$ cat src/rtl/str_rr_merge_if.sv
// str_rr_merge_if: upstream and downstream stream bundle for the round-robin merger.
interface str_rr_merge_if #(
   parameter int US = 2,
   parameter int DW = 16
);
   localparam int IW = $clog2(US);
   logic signed [DW-1:0] idata [US];
   logic [US-1:0] ilast, ivalid, iready;
   logic signed [DW-1:0] odata;
   logic [IW-1:0] oid;
   logic olast, ovalid, oready;
   modport master (output idata, ilast, ivalid, oready, input iready, odata, oid, olast, ovalid);
   modport slave (input idata, ilast, ivalid, oready, output iready, odata, oid, olast, ovalid);
endinterface

$ cat src/rtl/str_rr_merge.sv
// str_rr_merge: packet-atomic round-robin merge of US streams into one,
// driving the downstream through a single forward register.
module str_rr_merge #(
   parameter int US = 2,
   parameter int DW = 16
) (
   input logic clk,
   input logic rst,
   str_rr_merge_if.slave bus
);
   localparam int IW = $clog2(US);
   typedef enum logic {IDLE, LOCK} state_t;
   state_t state, state_n;
   logic [IW-1:0] g, g_n, ptr, ptr_n, sel, cur;
   logic ofree, xfer, cur_last;
   // downward scan so the lowest offset from ptr wins
   always_comb begin
      sel = ptr;
      for (int k = US - 1; k >= 0; k--)
         if (bus.ivalid[IW'((int'(ptr) + k) % US)]) sel = IW'((int'(ptr) + k) % US);
   end
   assign ofree = ~bus.ovalid | bus.oready;
   assign cur = (state == LOCK) ? g : sel;
   assign cur_last = bus.ilast[cur];
   assign xfer = |(bus.iready & bus.ivalid);
   always_ff @(posedge clk or negedge rst)
      if (!rst) begin
         state <= IDLE;
         g <= '0;
         ptr <= '0;
      end else begin
         state <= state_n;
         g <= g_n;
         ptr <= ptr_n;
      end
   always_comb begin
      state_n = state;
      g_n = g;
      ptr_n = ptr;
      if (xfer) begin
         state_n = cur_last ? IDLE : LOCK;
         if (state == IDLE && !cur_last) g_n = sel;
         if (cur_last) ptr_n = IW'((int'(cur) + 1) % US);
      end
   end
   always_comb begin
      bus.iready = '0;
      if (rst && ofree && (state == LOCK || |bus.ivalid)) bus.iready[cur] = 1'b1;
   end
   always_ff @(posedge clk or negedge rst)
      if (!rst) begin
         bus.ovalid <= 1'b0;
         bus.olast <= 1'b0;
         bus.odata <= '0;
         bus.oid <= '0;
      end else if (xfer) begin
         bus.ovalid <= 1'b1;
         bus.olast <= cur_last;
         bus.odata <= bus.idata[cur];
         bus.oid <= cur;
      end else if (bus.oready) bus.ovalid <= 1'b0;
endmodule

$ cat src/flat_wrapper.sv
// flat-port wrapper written by rule: the top's interface ports become plain ports
module str_rr_merge_flat 
#(
   parameter int US = 2,
   parameter int DW = 16
)
  (clk, rst, bus_idata, bus_ilast, bus_ivalid, bus_oready, bus_iready, bus_odata, bus_oid, bus_olast, bus_ovalid);
  str_rr_merge_if #(.US(US), .DW(DW)) bus_i ();
  input logic clk;
  input logic rst;
  input wire logic [$bits(bus_i.idata)-1:0] bus_idata;
  input wire logic [$bits(bus_i.ilast)-1:0] bus_ilast;
  input wire logic [$bits(bus_i.ivalid)-1:0] bus_ivalid;
  input wire logic [$bits(bus_i.oready)-1:0] bus_oready;
  output wire logic [$bits(bus_i.iready)-1:0] bus_iready;
  output wire logic [$bits(bus_i.odata)-1:0] bus_odata;
  output wire logic [$bits(bus_i.oid)-1:0] bus_oid;
  output wire logic [$bits(bus_i.olast)-1:0] bus_olast;
  output wire logic [$bits(bus_i.ovalid)-1:0] bus_ovalid;
  assign bus_i.idata = {>>{bus_idata}};
  assign bus_i.ilast = bus_ilast;
  assign bus_i.ivalid = bus_ivalid;
  assign bus_i.oready = bus_oready;
  assign bus_iready = bus_i.iready;
  assign bus_odata = bus_i.odata;
  assign bus_oid = bus_i.oid;
  assign bus_olast = bus_i.olast;
  assign bus_ovalid = bus_i.ovalid;
  str_rr_merge #(.US(US), .DW(DW)) u_core (.clk(clk), .rst(rst), .bus(bus_i));
endmodule
$ cat config.mk
export PLATFORM = ihp-sg13g2
export DESIGN_NAME = str_rr_merge_flat
export DESIGN_NICKNAME = d
export VERILOG_FILES = /design/src/rtl/str_rr_merge_if.sv /design/src/rtl/str_rr_merge.sv /design/src/flat_wrapper.sv
export SDC_FILE = /design/constraint.sdc
export NUM_CORES = 1
export LEC_CHECK = 0
export ABC_AREA = 1
export BUFFER_PORTS_ARGS = -buffer_cell sg13g2_buf_2
export CAP_MARGIN = 10
export CORE_MARGIN = 25
export CORE_UTILIZATION = 43
export CTS_BUF_LIST = sg13g2_buf_16
export DETAILED_ROUTE_END_ITERATION = 16
export PLACE_DENSITY = 0.88
export SETUP_SLACK_MARGIN = 0.1
export SLEW_MARGIN = 10
export SYNTH_ARGS = -nofsm -noshare
export SYNTH_HDL_FRONTEND = slang
export SYNTH_SLANG_ARGS = --single-unit
export TNS_END_PERCENT = 20
$ cat constraint.sdc
create_clock -name clk -period 1 [get_ports clk]
set_clock_uncertainty 0.15 [all_clocks]
set_input_delay 0.1 -clock clk [delete_from_list [all_inputs] [get_ports clk]]
set_output_delay 0.1 -clock clk [all_outputs]
set_load 0.005 [all_outputs]
==> flow_metrics.env <==
export IMPL_worstSetupStartpoint="u_core.state"
export IMPL_synthesis_nets=168
export IMPL_synth_mux_area_share_pct=0
export IMPL_grt_pass1_wl_um=7650
export IMPL_finalWorstSetupSlack_ns=-0.150
export IMPL_grt_max_degree=9
export IMPL_synthFlopType="dfrbpq_1"
export IMPL_synth_common_cells="dfrbpq_1, nor2_1, o21ai_1, nand2b_1, a21oi_2"
export IMPL_cts_tree="built"
export IMPL_ir_worst_vdd_mv=15.3
export IMPL_synth_comb_area_leader="simple AND/OR/NAND/NOR gates"
export IMPL_dpl_worst_slack_ns=-0.178
export IMPL_synthCells=129
export IMPL_routabilityCongestion=0.570
export IMPL_hold_viol=0
export IMPL_regToRegStartpoint="u_core.state"
export IMPL_whs_ns=0.0522
export IMPL_worst_setup_path_type="flip-flop to flip-flop"
export IMPL_finish_instance_area_sq_mm=0.00314
export IMPL_yosys_area_share_simple_pct=21.8
export IMPL_worst_slew_pin_slew_ns=0.221
export IMPL_vias_per_cell=4.99
export IMPL_grt_use_metal3_pct=8.32
export IMPL_post_route_period_util_pct=115
export IMPL_coreArea_sq_mm=0.00474
export IMPL_metal4_usage_pct=0
export IMPL_tap_cells=0
export IMPL_nNetsFinal=261
export IMPL_final_layout_size_suffix_gt1_share_pct=45.0
export IMPL_dp_cells=212
export IMPL_die_h_um=120
export IMPL_gr_max_usage_layer="Metal2"
export IMPL_synth_compound_area_share_pct=17.9
export IMPL_synth_xor_area_share_pct=0
export IMPL_synth_top_cell_area_share_pct=50.7
export IMPL_grt_total_usage_pct=5.03
export IMPL_utilization_pct=66.2
export IMPL_drv_fanout=0
export IMPL_placement_cell_area_sq_mm=0.00281
export IMPL_antennaDiodeCount=0
export IMPL_dr_pass1_iters=4
export IMPL_synth_cell_type_count=16
export IMPL_hpwl_um=4360
export IMPL_cts_sinks=22
export IMPL_initialDrtViolationCount=59
export IMPL_rows=18
export IMPL_max_freq_mhz=870
export IMPL_fp_dieW_um=120
export IMPL_root_buffer="buf_16"
export IMPL_synth_cell_area_sq_mm=0.00213
export IMPL_hold_buffers=0
export IMPL_die_area_sq_mm=0.0145
export IMPL_ys_ff_latch=22
export IMPL_arrival_ns=1.01
export IMPL_grt_pass1_vias=1154
export IMPL_status="complete, but fails checks"
export IMPL_ys_seq_area_share_pct=50.7
export IMPL_htree_levels=2
export IMPL_rsz0062_at_grt="true"
export IMPL_cp_start_kind="flip-flop"
export IMPL_path_clk_slew_ns=0.02
export IMPL_synth_area_per_cell_sq_um=16.5
export IMPL_setup_viol=23
export IMPL_io_buffers=59
export IMPL_ios=60
export IMPL_cp_max_fo=8
export IMPL_crit_required_ns=0.86
export IMPL_area_growth_pct=47.4
export IMPL_cts_buffers=5
export IMPL_min_path_type="input port to flip-flop"
export IMPL_max_slew_margin_pct=91.2
export IMPL_yosys_warnings=1
export IMPL_clock_latency_ns=0.13
export IMPL_yosysTopAreaCell="dfrbpq_1"
export IMPL_report_final_slew_viol_count=0
export IMPL_grt_ovfl_total=0
export IMPL_wl_per_cell_um=23.4
export IMPL_drc_errors=0
export IMPL_maxCapViolCount=0
export IMPL_power_leakage_nw=124
export IMPL_synth_area_leaders="dfrbpq_1, o21ai_1, a21oi_2, nand2b_1, nor2_1"
export IMPL_cts_path_max_buffers=2
export IMPL_final_antenna_net_count=0
export IMPL_cp_end_kind="flip-flop"
export IMPL_yosysMostFrequentCell="dfrbpq_1"
export IMPL_hold_start="bus_idata[29]"
export IMPL_instances_no_fill=222
export IMPL_global_route_usage_metal2_pct=12.2
export IMPL_cellPowerDensity_mw_per_mm2=1490
export IMPL_antenna_found_initial=0
export IMPL_violations="negative setup slack"
export IMPL_wl_um=5200
export IMPL_vias=1108
export IMPL_final_min_clock_period_ns=1.15
export IMPL_start_util_pct=44.9
worst max-delay path, cell delays in order, from the launching register on:
cell and delay (ns):
dfrbpq_2 0.20, inv_2 0.03, nand2_2 0.03, nand2_2 0.11, inv_4 0.04, nand3_1 0.11, nand2_2 0.09, buf_2 0.12
buf_1 0.09, a21oi_1 0.06
kinds of logic (layout without fill, tap and decap cells):
family	after synthesis	in the layout
compound gates	36	36
buf+inv	15	108
flops	22	22
simple gates	56	56
final timing paths:
kind                       cells past startpoint  slack (ns)              endpoint
setup / recovery                               9       -0.15   u_core.bus.odata[1]
min in group asynchronous                      2        0.20   u_core.bus.odata[2]
hold / removal                                 3        0.05  u_core.bus.odata[13]
setup reg to reg                               9       -0.15   u_core.bus.odata[1]
max in group asynchronous                      3        0.21   u_core.bus.odata[6]
hold reg to reg                                2        0.15  u_core.bus.odata[15]
layer usage:
metal | part of all wire, % | vias to the layer above | wire length (um)
Metal1 | - | 628 | -
Metal2 | 52 | 464 | 2720
Metal3 | 46 | 16 | 2380
Metal4 | 2.0 | 0 | 105
Metal5 | 0 | - | 0
registers in the layout, summed over array words and instances, names as in the netlist:
name / cells
u_core.bus.olast: 1
u_core.bus.ovalid: 1
u_core.state: 1
u_core.ptr: 1
u_core.g: 1
u_core.bus.oid: 1
u_core.bus.odata: 16
timing repair:
action	CTS	global route
setup buffers	1	2
resized for setup	9	7
pin swaps	1	1
gates cloned	0	0
setup endpoints to repair	24	24
final cells by class:
class	count	area, sq um
clock inverters	2	10.9
clock buffers	5	227
multi-input cells	92	873
repair buffers	94	900
fillers	248	1600
inverters	7	45.4
flip-flops and latches	22	1080
cells in the final DEF (no fill, tap or decap), drive strengths merged:
| cell type | instances |
|---|---|
| a21oi | 17 |
| buf | 99 |
| dfrbpq | 22 |
| inv | 9 |
| nand2 | 13 |
| nand2b | 16 |
| nand3 | 5 |
| nor2 | 21 |
| nor3 | 1 |
| o21ai | 19 |
stage by stage:
step                      setup TNS [ns]  power [mW]
final                              -2.68        4.66
after global routing               -4.28        4.94
after CTS                          -2.67        4.58
after detailed placement           -2.95        3.51
after global placement             -2.02        3.45
after floorplan                    -1.55        2.86
power breakdown:
| group | switching, mW | internal (mW) |
|---|---|---|
| Sequential | 0.144 | 1.75 |
| Combinational | 0.891 | 0.870 |
| Clock | 0.268 | 0.733 |
| Total | 1.30 | 3.36 |
Power figures use the tool's default switching activity.
